### config.mk
export PLATFORM = ihp-sg13g2
export DESIGN_NAME = ucode_sequencer
export DESIGN_NICKNAME = d
export VERILOG_FILES = /design/src/rtl/ucode_sequencer_pkg.sv /design/src/rtl/ucode_sequencer.sv
export SDC_FILE = /design/constraint.sdc
export NUM_CORES = 1
export LEC_CHECK = 0
export BUFFER_PORTS_ARGS = -buffer_cell sg13g2_buf_1
export CORE_MARGIN = 20
export CORE_UTILIZATION = 40
export DETAILED_ROUTE_END_ITERATION = 6
export PLACE_DENSITY = 0.7
export SLEW_MARGIN = 20
export SYNTH_ARGS = -nofsm -noshare
export SYNTH_HDL_FRONTEND = slang
export SYNTH_SLANG_ARGS = --single-unit
### constraint.sdc
create_clock -name clk -period 1.15 [get_ports clk]
set_input_delay 0.0575 -clock clk [delete_from_list [all_inputs] [get_ports clk]]
set_output_delay 0.0575 -clock clk [all_outputs]
set_load 0.02 [all_outputs]
### src/rtl/ucode_sequencer_pkg.sv
// Shared definitions for the microcode sequencer: state encoding, macro-op field
// positions, error bit indices and the latched macro-op operand payload.
package ucode_sequencer_pkg;

  localparam int unsigned GPC_W  = 5;
  localparam int unsigned SEL_W  = 2;
  localparam int unsigned ADDR_W = SEL_W + GPC_W;
  localparam int unsigned WORD_W = 32;
  localparam int unsigned REG_W  = 4;
  localparam int unsigned IMM_W  = 16;
  localparam int unsigned ERR_W  = 2;

  localparam logic [4:0]        MACRO_PFX = 5'b11110;
  localparam logic [WORD_W-1:0] NOP_WORD  = 32'h0000_0000;

  // macro-op field positions within the fetched word
  localparam int unsigned PFX_HI = 31;
  localparam int unsigned PFX_LO = 27;
  localparam int unsigned SEL_HI = 26;
  localparam int unsigned SEL_LO = 25;
  localparam int unsigned RD_HI  = 24;
  localparam int unsigned RD_LO  = 21;
  localparam int unsigned RS_HI  = 20;
  localparam int unsigned RS_LO  = 17;
  localparam int unsigned RSV_B  = 16;
  localparam int unsigned IMM_HI = 15;
  localparam int unsigned IMM_LO = 0;

  // sticky error flags
  localparam int unsigned ERR_OVR = 0;
  localparam int unsigned ERR_OVF = 1;

  // sequence selector codes (remaining codes reserved)
  localparam logic [SEL_W-1:0] SEQ_MULI = 2'd0;

  typedef enum logic [1:0] {
    S_IDLE   = 2'd0,
    S_LAUNCH = 2'd1,
    S_STREAM = 2'd2,
    S_DONE   = 2'd3
  } state_t;

  typedef struct packed {
    logic [REG_W-1:0] rd;
    logic [REG_W-1:0] rs;
    logic [IMM_W-1:0] imm;
  } mop_t;

  // ROM address is the sequence selector over the ghost PC
  function automatic logic [ADDR_W-1:0] rom_addr_of(input logic [SEL_W-1:0] sel,
                                                    input logic [GPC_W-1:0] gpc);
    return {sel, gpc};
  endfunction

endpackage

### src/rtl/ucode_sequencer.sv
// Microcode sequencer between fetch and decode: detects macro-ops, stalls the PC,
// walks the external ucode ROM by ghost PC and issues each ghost word to decode.
module ucode_sequencer
  import ucode_sequencer_pkg::*;
(
  input  logic             clk,
  input  logic             rst,
  input  logic             clk_en,
  input  logic [31:0]      instruction,
  input  logic             exe_override,
  input  logic [31:0]      rom_data,
  input  logic             rom_last,
  output logic [GPC_W+1:0] rom_addr,
  output logic [3:0]       mop_rd,
  output logic [3:0]       mop_rs,
  output logic [15:0]      mop_imm,
  output logic [31:0]      issue_instr,
  output logic             issue_valid,
  output logic             pc_stall,
  output logic             ucode_active,
  output logic             ucode_done,
  output logic [1:0]       err_bits
);

  state_t            r_state;
  state_t            w_next_state;
  logic [GPC_W-1:0]  r_gpc;
  logic [GPC_W-1:0]  w_next_gpc;
  logic [SEL_W-1:0]  r_seq_sel;
  logic [SEL_W-1:0]  w_next_sel;
  logic [ADDR_W-1:0] r_rom_addr;
  logic [ADDR_W-1:0] w_next_addr;
  mop_t              r_mop;
  mop_t              w_mop_in;
  logic [ERR_W-1:0]  r_err;
  logic [ERR_W-1:0]  w_err_set;
  logic              r_pc_stall;
  logic              r_active;
  logic              r_done;
  logic              w_detect;
  logic              w_latch_mop;
  logic [GPC_W-1:0]  w_step;
  logic              w_unused_rsvd;

  // operand fields of a candidate macro-op; bit 16 is a reserved encoding bit
  assign w_mop_in = '{rd:  instruction[RD_HI:RD_LO],
                      rs:  instruction[RS_HI:RS_LO],
                      imm: instruction[IMM_HI:IMM_LO]};
  assign w_unused_rsvd = instruction[RSV_B];

  // index of the ROM step currently on rom_data (ghost PC runs two ahead)
  assign w_step = r_gpc - GPC_W'(2);

  // state register
  always_ff @(posedge clk or negedge rst) begin
    if (!rst) begin
      r_state <= S_IDLE;
    end else if (clk_en) begin
      r_state <= w_next_state;
    end
  end

  // next-state, ROM walk and issue selection
  always_comb begin
    w_next_state = r_state;
    w_next_gpc   = r_gpc;
    w_next_sel   = r_seq_sel;
    w_next_addr  = r_rom_addr;
    w_latch_mop  = 1'b0;
    w_err_set    = '0;
    w_detect     = 1'b0;
    issue_instr  = NOP_WORD;
    issue_valid  = 1'b0;
    case (r_state)
      S_IDLE: begin
        issue_instr = instruction;
        issue_valid = 1'b1;
        // a redirect from execute outranks a macro-op in the same cycle
        if (rst && !exe_override && (instruction[PFX_HI:PFX_LO] == MACRO_PFX)) begin
          w_detect     = 1'b1;
          issue_instr  = NOP_WORD;
          issue_valid  = 1'b0;
          w_latch_mop  = 1'b1;
          w_next_sel   = instruction[SEL_HI:SEL_LO];
          w_next_addr  = rom_addr_of(instruction[SEL_HI:SEL_LO], GPC_W'(0));
          w_next_gpc   = GPC_W'(1);
          w_next_state = S_LAUNCH;
        end
      end
      S_LAUNCH: begin
        w_next_addr  = rom_addr_of(r_seq_sel, r_gpc);
        w_next_gpc   = r_gpc + GPC_W'(1);
        w_next_state = S_STREAM;
      end
      S_STREAM: begin
        issue_instr = rom_data;
        issue_valid = 1'b1;
        w_next_addr = rom_addr_of(r_seq_sel, r_gpc);
        w_next_gpc  = r_gpc + GPC_W'(1);
        if (exe_override) begin
          w_err_set[ERR_OVR] = 1'b1;
          w_next_gpc         = '0;
          w_next_state       = S_IDLE;
        end else if (rom_last) begin
          w_next_state = S_DONE;
        end else if (w_step == '1) begin
          w_err_set[ERR_OVF] = 1'b1;
          w_next_state       = S_DONE;
        end
      end
      S_DONE: begin
        w_next_gpc   = '0;
        w_next_state = S_IDLE;
      end
      default: begin
        w_next_state = S_IDLE;
      end
    endcase
    // nothing reaches decode while the core is held in reset
    if (!rst) begin
      issue_instr = NOP_WORD;
      issue_valid = 1'b0;
    end
  end

  // sequence bookkeeping and registered status outputs
  always_ff @(posedge clk or negedge rst) begin
    if (!rst) begin
      r_gpc      <= '0;
      r_seq_sel  <= '0;
      r_rom_addr <= '0;
      r_mop      <= '0;
      r_err      <= '0;
      r_pc_stall <= 1'b0;
      r_active   <= 1'b0;
      r_done     <= 1'b0;
    end else if (clk_en) begin
      r_gpc      <= w_next_gpc;
      r_seq_sel  <= w_next_sel;
      r_rom_addr <= w_next_addr;
      r_err      <= r_err | w_err_set;
      if (w_latch_mop) begin
        r_mop <= w_mop_in;
      end
      r_pc_stall <= (w_next_state == S_LAUNCH) || (w_next_state == S_STREAM);
      r_active   <= (w_next_state == S_LAUNCH) || (w_next_state == S_STREAM);
      r_done     <= (w_next_state == S_DONE);
    end
  end

  // the detect cycle must hold the PC before the registered stall catches up
  assign pc_stall     = r_pc_stall | w_detect;
  assign ucode_active = r_active;
  assign ucode_done   = r_done;
  assign err_bits     = r_err;
  assign rom_addr     = r_rom_addr;
  assign mop_rd       = r_mop.rd;
  assign mop_rs       = r_mop.rs;
  assign mop_imm      = r_mop.imm;

endmodule
**After elaboration in Yosys (flattened, before gate mapping)**

Index checks and enable logic that the tools add are counted.

- Flip-flop bits (word level): 44
- Input port bits: 69
- Output and inout bits: 69
- Logic and storage cells: 57

- Add/subtract/negate cells: 2
- Equal/unequal tests: 9
- Multiplexer cells: 23
- Bitwise operators: 2
- Reductions and logical operators: 11

Operator list:

| cell | number |
|---|---|
| two-way mux 32 bit | 2 |
| one-hot mux 32 bit (2 select lines) | 1 |
| one-hot mux 5 bit (4 select lines) | 1 |
| one-hot mux 7 bit (2 select lines) | 1 |
| equality test 5 bit (second input constant) | 2 |
| two-way mux 2 bit | 5 |
| two-way mux 5 bit | 2 |
| equality test 2 bit (second input constant) | 4 |
| two-way mux 1 bit | 8 |
| one-hot mux 2 bit (4 select lines) | 1 |
| two-way mux 7 bit | 1 |
| AND reduction 3 bit | 2 |
| adder 5 x 1 -> 5 bit (second input constant) | 1 |
| subtractor 5 x 2 -> 5 bit (second input constant) | 1 |
| equality test 2 x 1 -> 1 bit (second input constant) | 2 |
| AND reduction 2 bit | 2 |
| logical AND 1 bit | 2 |
| zero test 2 bit | 1 |
| != test 2 bit (second input constant) | 1 |
| bitwise OR 2 bit | 1 |
| one-hot mux 1 bit (2 select lines) | 1 |
| nonzero test 2 bit | 1 |
| OR reduction 2 bit | 1 |
| zero test 1 bit | 1 |
| 2 further kinds | 2 |

**Longest topological paths before layout**

Gate-level depths: netlist (run 1).

- Depth after elaboration: 8
- Depth in mapped cells: 7
- Mapped depth without buffers: 4

**Worst setup path after synthesis (run 1)**

Ideal clock, no wire load.

- Path type: reg-to-reg
- From: register r_state[0]
- To: register r_mop, in the netlist mop_imm[0]
- Library setup time: 0.119 ns
- Arrival: 0.876 ns
- Required time: 1.031 ns
- Path slack: 0.155 ns
- Cell stages (with the launch flop): 8
- Path buffers: 3
- Period minus slack after synthesis: 0.995 ns
- Cells stage by stage: dfrbpq_1 > buf_2 > nor2_1 > and2_1 > nand2_2 > buf_8 > buf_16 > mux2_1

- Cells in the longest elaborated chain, start to end: 3

RTL lines:

| what | line | source |
|---|---|---|
| start: declaration | ucode_sequencer.sv:25 | `state_t r_state;` |
| start signal: assignment | ucode_sequencer.sv:59 | `r_state <= w_next_state;` |
| zero test 2 bit | ucode_sequencer.sv:74 | `case (r_state)` |
| two-way mux 1 bit | ucode_sequencer.sv:74 |  |
| AND reduction 2 bit (no source line) | -- |  |
| end signal: assignment | ucode_sequencer.sv:143 | `r_mop <= w_mop_in;` |
| end: declaration | ucode_sequencer.sv:33 | `mop_t r_mop;` |

Every way passes these cells.
A chain may end at the register's enable or synchronous reset.

**Worst setup path in the final report (run 1)**

- From: register r_state[0]
- To: output port issue_instr[10]

- Cells in the longest elaborated chain, start to end: 3
- Elaborated cells between the ends (all ways): 4
- Those cells by class: 1 x eq/ne; 2 x mux; 1 x reduce/logical

RTL lines:

| what | line | source |
|---|---|---|
| equality test 2 bit or zero test 2 bit (tied branches) | ucode_sequencer.sv:74 |  |
| one-hot mux 32 bit (2 select lines) * | ucode_sequencer.sv:74 |  |
| two-way mux 32 bit * | ucode_sequencer.sv:120 | `if (!rst) begin` |
| end: declaration | ucode_sequencer.sv:17 | `output logic [31:0] issue_instr,` |

Every way passes the cells marked *; elsewhere a longest branch is shown, timed or not.

==> results of run 1 <==
per-stage QoR:
step / area, sq um / TNS [ns]
detailed placement: 5810 / -0.00249
global placement: 5810 / 0
global route: 6870 / -5.00
finish: 6870 / -0.765
floorplan: 4710 / 0
CTS: 6440 / -1.73
power by group through the flow:
stage               sequential, mW  clock [mW]  combinational (mW)
floorplan                     2.71           0               0.908
global placement              2.63           0                1.52
detailed placement            2.64           0                1.56
CTS                           2.62       0.666                1.88
global route                  2.65       0.716                2.27
finish                        2.62       0.646                2.12
state kept, by name, indices dropped and copies added, names as in the netlist:
register	flops
r_gpc	5
mop_rs	4
ucode_done	1
ucode_active	1
rom_addr	7
mop_rd	4
err_bits	2
r_seq_sel	2
r_state	2
mop_imm	16
how the worst max path moves through the flow:
stage / slack [ns] / endpoint / depth (start not counted) / start
detailed placement: -0.002 / issue_instr[17] / 6 / r_state[0]$_DFFE_PN0P_
finish: -0.04 / issue_instr[10] / 7 / r_state[0]$_DFFE_PN0P_
global route: -0.14 / issue_instr[10] / 7 / r_state[0]$_DFFE_PN0P_
floorplan: 0.15 / mop_imm[0]$_DFFE_PN0P_ / 7 / r_state[0]$_DFFE_PN0P_
CTS: -0.07 / issue_instr[7] / 6 / r_state[0]$_DFFE_PN0P_
global placement: 0.04 / issue_instr[3] / 7 / r_state[0]$_DFFE_PN0P_
cell usage in the layout, fill, tap and decap left out, types with 2 or more instances in the layout:
cell / Yosys / layout
a21o_1: 38 / 38
a21oi_1: 7 / 5
a21oi_2: 0 / 2
a22oi_1: 11 / 11
and2_1: 38 / 37
buf_1: 13 / 135
buf_16: 2 / 3
buf_2: 2 / 17
buf_4: 0 / 9
buf_8: 1 / 38
dfrbpq_1: 44 / 42
dfrbpq_2: 0 / 2
inv_1: 7 / 11
mux2_1: 27 / 27
mux2_2: 7 / 7
nand2_1: 11 / 9
nand2_2: 1 / 3
nand2b_1: 4 / 3
nand3_1: 3 / 3
nand3b_1: 4 / 4
nand4_1: 2 / 2
nor2_1: 4 / 2
nor2_2: 0 / 2
nor2b_1: 9 / 7
nor2b_2: 0 / 2
nor3_1: 7 / 6
nor3_2: 1 / 2
nor4_1: 4 / 4
o21ai_1: 15 / 15
or2_1: 3 / 3
per-layer routing:
layer,up-vias,global-route usage,share of wire
Metal1,1357,-,-
Metal2,1126,0.199,0.55
Metal3,54,0.118,0.43
Metal4,4,0,0.019
Metal5,-,0,0.0020
critical path, delay by kind of cell, from the launching register on:
kind	cells	cell delay (ns)
AOI/OAI and AO/OA	1	0.10
buffers and inverters	3	0.28
and+or+nand+nor	3	0.31
DFF	1	0.20
cell families (layout without fill, tap and decap cells):
kind of cell,Yosys count,after routing,synth area share
AND/OR/NAND/NOR,92,92,0.180
AO/OA/AOI/OAI,72,72,0.173
flip-flops,44,44,0.457
multiplexers,34,34,0.134
buffers and inverters,25,214,0.0562
what timing repair did:
action,4_1_cts,5_1_grt
endpoints found under the setup margin,31,68
pin swaps,14,25
setup buffers,13,7
gates resized for setup,74,36
endpoints found under the hold margin,0,1
hold buffers,0,1
final cells by class:
cell class              instances  area share
inverters                       7     0.00554
clock buffers                   9      0.0190
clock inverters                 4     0.00317
repair buffers                194       0.318
multi-input cells             198       0.341
flip-flops and latches         44       0.314
==> results, run 1 <==
- The flow ran to the end, but the final reports show violations.
- The checks that failed: setup timing.
- Summing all multi-input logic gate instances after layout gives 2340 sq um.
- The average wire length per cell after detail routing is 28.3 um.
- The highest achievable clock rate is 0.843 GHz.
- The wire length on Metal3 is 5550 um.
- The max-slew violation count was 0.
- Summing over every cut layer, the via total after detailed routing is 2541.
- The endpoint identified for the worst register-to-register timing path is mop_imm[13]$_DFFE_PN0P_.
- The critical path is of the flip-flop to primary output type.
- The worst hold path belongs to the class input port to flip-flop.
- The design draws 5.39 mW.
- The synthesis-to-finish area growth is 45.8%.
- The net switching share of the total power is 0.276.
- The path with the worst hold slack has its endpoint at mop_imm[1]$_DFFE_PN0P_.
- The worst endpoint data arrival time is 1.13 ns.
- The largest net degree at the start of global routing is 9.
- The total global routing overflow is 0.
- In this run the tool buffered the top-level ports with 137 buffer cells.
- The number of I/O pins is 138.
- The effective utilization at floorplan is 0.412.
- The net count after synthesis is 336.
- The worst setup path is launched from a flip-flop.
- The buffer levels on the longest clock path is 2.
- Max-cap violations in this run came to 0.
- The non-filler instance count after layout is 456.
- The number of warnings issued by yosys is 1.
- The number of nets in the final layout is 523.
- By count the netlist is led by dfrbpq_1, a21o_1, and2_1.
- The final critical delay including setup and external delays is 1.19 ns.
- The weighted congestion reported at the end of routability-driven placement is 0.606.
- The cell that appears most often on the critical path is buf_8.
- The internal power summed over all cells is 3.90 mW.
- The detailed placer's ending HPWL is 10200 um.
- Measured along the y axis, the die boundary spans 149 um.
- The clock tree from TritonCTS is done.
- The critical path goes through nand2b_2 > nor2_2 > buf_8 > buf_8 > and2_1 > a21o_1 > buf_8.
- The number of sinks on the clock net is 44.
- In the final routing, the length of wire on Metal2 measures 7070 um.
- The delay contributed by the slowest stage of the critical path is 0.20 ns.
- By area the synthesized netlist is led by dfrbpq_1, mux2_1, a21o_1.
- 0 antenna diodes ended up in the layout.
- VDD sags by at most 11.0 mV.
- Setup repair after global routing could not meet its margin everywhere.
- The detail-routed via count per cell is 5.57.
- The part of the cycle the worst path needs is 1.03.
- The sequential fraction of the synthesis area is 0.457.
- At the worst endpoint, the required time is 1.09 ns.
- The sequential share of power is 0.486.
- The worst-skew pair later-pin latency is 0.23 ns.
- The number of antenna violations at the first check in global routing came to 0.
- Clock-pin slew was measured on the worst setup and hold paths at 0.05 ns.
- Dividing total power by cell area gives a power density of 784 nW/um^2.
- The setup slack of the worst register-to-register path is -0.03 ns.
- Counting the fill cells in the layout gives 586.
- Setup violations remaining at the end of the flow were counted as 51.
- Hold is met by 0.0246 ns.
- The final standard cell utilization of the core is 0.601.
- Summed over all nets, the switching power comes to 1.49 mW.
- The share of total power in the clock network is 0.120.
- dfrbpq_1 is the most common cell in the netlist.
- The post-synthesis instance area is 4710 sq um.
- In this run, distinct cell masters in the synthesized netlist total 27.
- Summed over all nets, wire length on Metal4 after detailed routing comes to 239 um.
- The pre-antenna-repair detailed-routing pass consisted of 4 iterations.
- The main flop type after synthesis is dfrbpq_1.
- The total area of sequential cells is 2160 sq um.
- For the pin with the worst max-slew slack, the measured transition is 0.234 ns.
- The max-fanout violation count came to 0.
- The inserted tap cell count is 0.
- The type of element capturing the critical path is a primary output.
- The number of cells traversed by the worst hold path is 2.
- The final count of hold timing violations is 0.
- The initialized floorplan defines 28 standard-cell rows.
- The initial DRC count is 141.
- The final layout contains routed wiring with a total length of 12900 um.
- After layout, the worst setup slack is -0.0358 ns.
- The fraction of layout instances using a drive strength above 1 is 0.197.
- Of the post-synthesis cell area, the dominant cell type holds 0.457.
- The number of DRC violations after detailed routing is 0.
- The via count of the first global-routing pass is 2635.
- The H-tree was split into 3 levels.
- The tree is rooted in a buf_4.
- In the synthesized netlist, the number of instances is 267.
- The floorplan die area is 22100 sq um.
- The cell with the biggest individual delay on the critical path is dfrbpq_2.
- Across the routed clock network, the largest skew measured is 0.00562 ns.
- The launch instance of the worst register-to-register path is r_state[0]$_DFFE_PN0P_.
- In the global route stage, overall resource usage came out at 0.0770.
- The number of placed instances, taps included, is 427.
- The fraction of power consumed by combinational cells is 0.394.
- The flip-flop and latch count after synthesis is 44.
- The setup slack at placement is -0.00249 ns.
- The reported leakage power is 347 nW.
- Of all nets on the critical path, the largest fanout is 7.
- Measured against its own limit, the worst slew margin works out to 0.907.
- The first-pass GRT wire length is 18700 um.
- The post-synthesis area per instance is 17.7 sq um.
- The launch instance of the worst min-delay path is instruction[1].
- The cell accounting for the most synthesized area is dfrbpq_1.
- The core region is 11400 sq um.
- For the worst flop-to-flop path, the logic depth is 8.
- In this run the horizontal extent of the chip is 149 um.
- The detail route stage leaves a number of antenna-violating nets equal to 0.
- Clock tree synthesis inserted a total of 9 buffers.
(Power assumes the default switching activity.)
==> run 2, diff against run 1 <==
--- a/config.mk
+++ b/config.mk
@@ -7,9 +7,9 @@
 export LEC_CHECK = 0
 export BUFFER_PORTS_ARGS = -buffer_cell sg13g2_buf_1
 export CORE_MARGIN = 20
-export CORE_UTILIZATION = 40
+export CORE_UTILIZATION = 48
 export DETAILED_ROUTE_END_ITERATION = 6
-export PLACE_DENSITY = 0.7
+export PLACE_DENSITY = 0.81
 export SLEW_MARGIN = 20
 export SYNTH_ARGS = -nofsm -noshare
 export SYNTH_HDL_FRONTEND = slang
==> results, run 2 (synthesized netlist as in run 1, its figures left out) <==
- The final count of hold timing violations was 0.
- After detailed routing, the average wire length per cell comes to 29.4 um.
- The final number of setup-violating endpoints is 22.
- The total routed wirelength is 13300 um.
- The number of I/O port buffers is 137.
- Of the total power, combinational logic draws 0.373.
- The highest achievable clock rate is 0.822 GHz.
- The final critical delay including setup and external delays is 1.22 ns.
- Of the total power, registers draw 0.503.
- On the final layout, the worst clock skew is 0.00508 ns.
- The setup slack at placement is -0.0125 ns.
- The top cell types in the final layout, fill and taps aside, are buf_1, dfrbpq_1, and2_1, a21o_1, mux2_1.
- The count of cells in the finished layout, fillers not included, comes to 453.
- The inserted tap cell count is 0.
- In the global route stage, overall resource usage came out at 0.0900.
- The worst max-slew margin expressed relative to the limit is 0.904.
- STA puts the critical path data arrival time at 1.16 ns.
- Entering global routing, the biggest net connects 9 pins.
- The clock reaches the later pin of the worst-skew pair after 0.23 ns.
- Of the cells placed in the final design, the portion with a size suffix greater than 1 is 0.163.
- STA classifies the critical path endpoint as a primary output.
- The register with the most flip-flops in the layout has 16 of them.
- The run finished, with violations left.
- In the post-route analysis, the smallest setup slack over all paths is -0.0671 ns.
- The type of the worst setup path is flip-flop to primary output.
- Once placement completed, the tool counted placed cells totaling 438.
- The number of sinks on the clock net is 44.
- The worst-case vdd ir drop is 8.19 mV.
- The die outline width is 139 um.
- The path type of the worst min-delay path is input port to flip-flop.
- Total power for the finished layout comes to 5.20 mW.
- From bottom edge to top edge, the die measures 139 um.
- The detailed-routing iteration count for the pre-antenna-repair pass is 4.
- The number of antenna violations at the first check in global routing is 0.
- The max-fanout violation count is 0.
- The buffer levels on the longest clock path is 2.
- The register clock-pin slew on the reported worst setup and hold paths is 0.05 ns.
- At the end of the flow, the number of nets in the layout was 520.
- Using the TritonRoute via totals, the vias-per-cell ratio works out to 5.92.
- The reported net switching power is 1.47 mW.
- The number of max-capacitance violations reported is 0.
- The number of hold buffers added after cts is 0.
- Of the total power, the share spent switching nets is 0.283.
- The max-slew violation count is 0.
- The floorplan step defined a core boundary enclosing 9340 sq um.
- The total overflow left after global routing is 0.
- After filler insertion, the fill cell instance count of the layout stands at 425.
- In this run the worst path has a maximum fanout of 7.
- Internal power comes to 3.73 mW.
- The checks that failed: setup timing.
- Setup repair after global routing could not meet its margin everywhere.
- The HPWL after detailed placement is 10500 um.
- The number of rows in the core area is 25.
- The floorplan die area is 19300 sq um.
- The cell at the root of the clock tree is buf_4.
- The number of buffers added by the clock tree synthesis step is 9.
- Of the total power, the clock network draws 0.124.
- 0 antenna diodes ended up in the layout.
- The most common cell after layout, fill and taps aside is buf_1.
- The clock tree from TritonCTS is done.
- The number of I/O pins is 138.
- The number of levels in the clock H-tree is 3.
- At the pin with the least slew margin, the transition time is 0.241 ns.
- The synthesis-to-finish area growth is 38.5%.
- Once detail routing completed, the nets flagged for antenna violations numbered 0.
- For this block, the via count after detailed routing is 2681.
- In the final timing run, aggregate negative setup slack is -0.328 ns.
- The via count of the first global-routing pass is 2685.
- The reported leakage power is 232 nW.
- The weighted congestion reported at the end of routability-driven placement is 0.601.
- For this configuration, the core starts out at a cell density of 0.504.
- The required time reported for the critical path endpoint is 1.09 ns.
- The first global-routing pass estimated 19200 um of wire.
- Of the available clock period, the critical path in the final layout requires 1.06.
- Power spread over the standard cell area amounts to 797 nW/um^2.
- In the routed design, unresolved DRC markers number 0.
- The initial DRC count is 219.
- The kind of start point of the critical path is a flip-flop.
-- run 2: path summary, 6_finish.rpt --
check                                        start                        to  slack (ns)  cells after the start
max                         r_state[0]$_DFFE_PN0P_           issue_instr[20]       -0.07                      8
min                                instruction[15]   mop_imm[15]$_DFFE_PN0P_        0.03                      2
max reg2reg                 r_state[1]$_DFFE_PN0P_  ucode_active$_DFFE_PN0P_        0.07                      6
min reg2reg                err_bits[0]$_DFFE_PN0P_   err_bits[0]$_DFFE_PN0P_        0.28                      2
max in group asynchronous                      rst      r_gpc[3]$_DFFE_PN0P_        0.31                      5
min in group asynchronous                      rst   mop_imm[12]$_DFFE_PN0P_        0.19                      2
-- run 2: worst max-delay path: stages (launching register included) --
cell and delay [ns]:
dfrbpq_1 0.18, nand2b_1 0.10, buf_2 0.10, nor2_2 0.06
buf_8 0.10, buf_8 0.08, and2_1 0.10, a21o_1 0.12
buf_8 0.10
-- run 2: power by group through the flow --
stage / combinational [mW] / clock, mW / sequential [mW]
finish: 1.94 / 0.646 / 2.61
global route: 2.06 / 0.718 / 2.64
CTS: 1.82 / 0.655 / 2.62
detailed placement: 1.58 / 0 / 2.64
global placement: 1.55 / 0 / 2.62
floorplan: 0.908 / 0 / 2.71
-- run 2: per-stage QoR --
stage | hold slack (ns) | utilization | area [sq um]
6_report | 0.0267 | 0.698 | 6530
3_3_place_gp | 0.261 | 0.629 | 5880
5_1_grt | 0.00491 | 0.698 | 6530
3_5_place_dp | 0.264 | 0.629 | 5880
2_1_floorplan | 0.155 | - | 4710
4_1_cts | 0.0176 | 0.683 | 6380
-- run 2: per-layer routing --
metal	GRT usage	vias to the layer above	routed length, um
Metal4	0	0	666
Metal1	-	1348	-
Metal2	0.246	1233	7440
Metal3	0.129	100	5230
Metal5	0	-	0
-- run 2: what timing repair did --
action / CTS / global route
setup buffers: 1 / 1
hold endpoints to repair: 0 / 0
pin swaps: 11 / 4
endpoints found under the setup margin: 31 / 59
gates resized for setup: 59 / 21
-- run 2: area by class of cell --
cell class | instances | area (sq um) | area share
Inverter | 7 | 38.1 | 0.00584
Clock inverter | 4 | 21.8 | 0.00334
Timing Repair Buffer | 191 | 1870 | 0.287
Sequential cell | 44 | 2160 | 0.331
Multi-Input combinational cell | 198 | 2300 | 0.353
Clock buffer | 9 | 131 | 0.0200
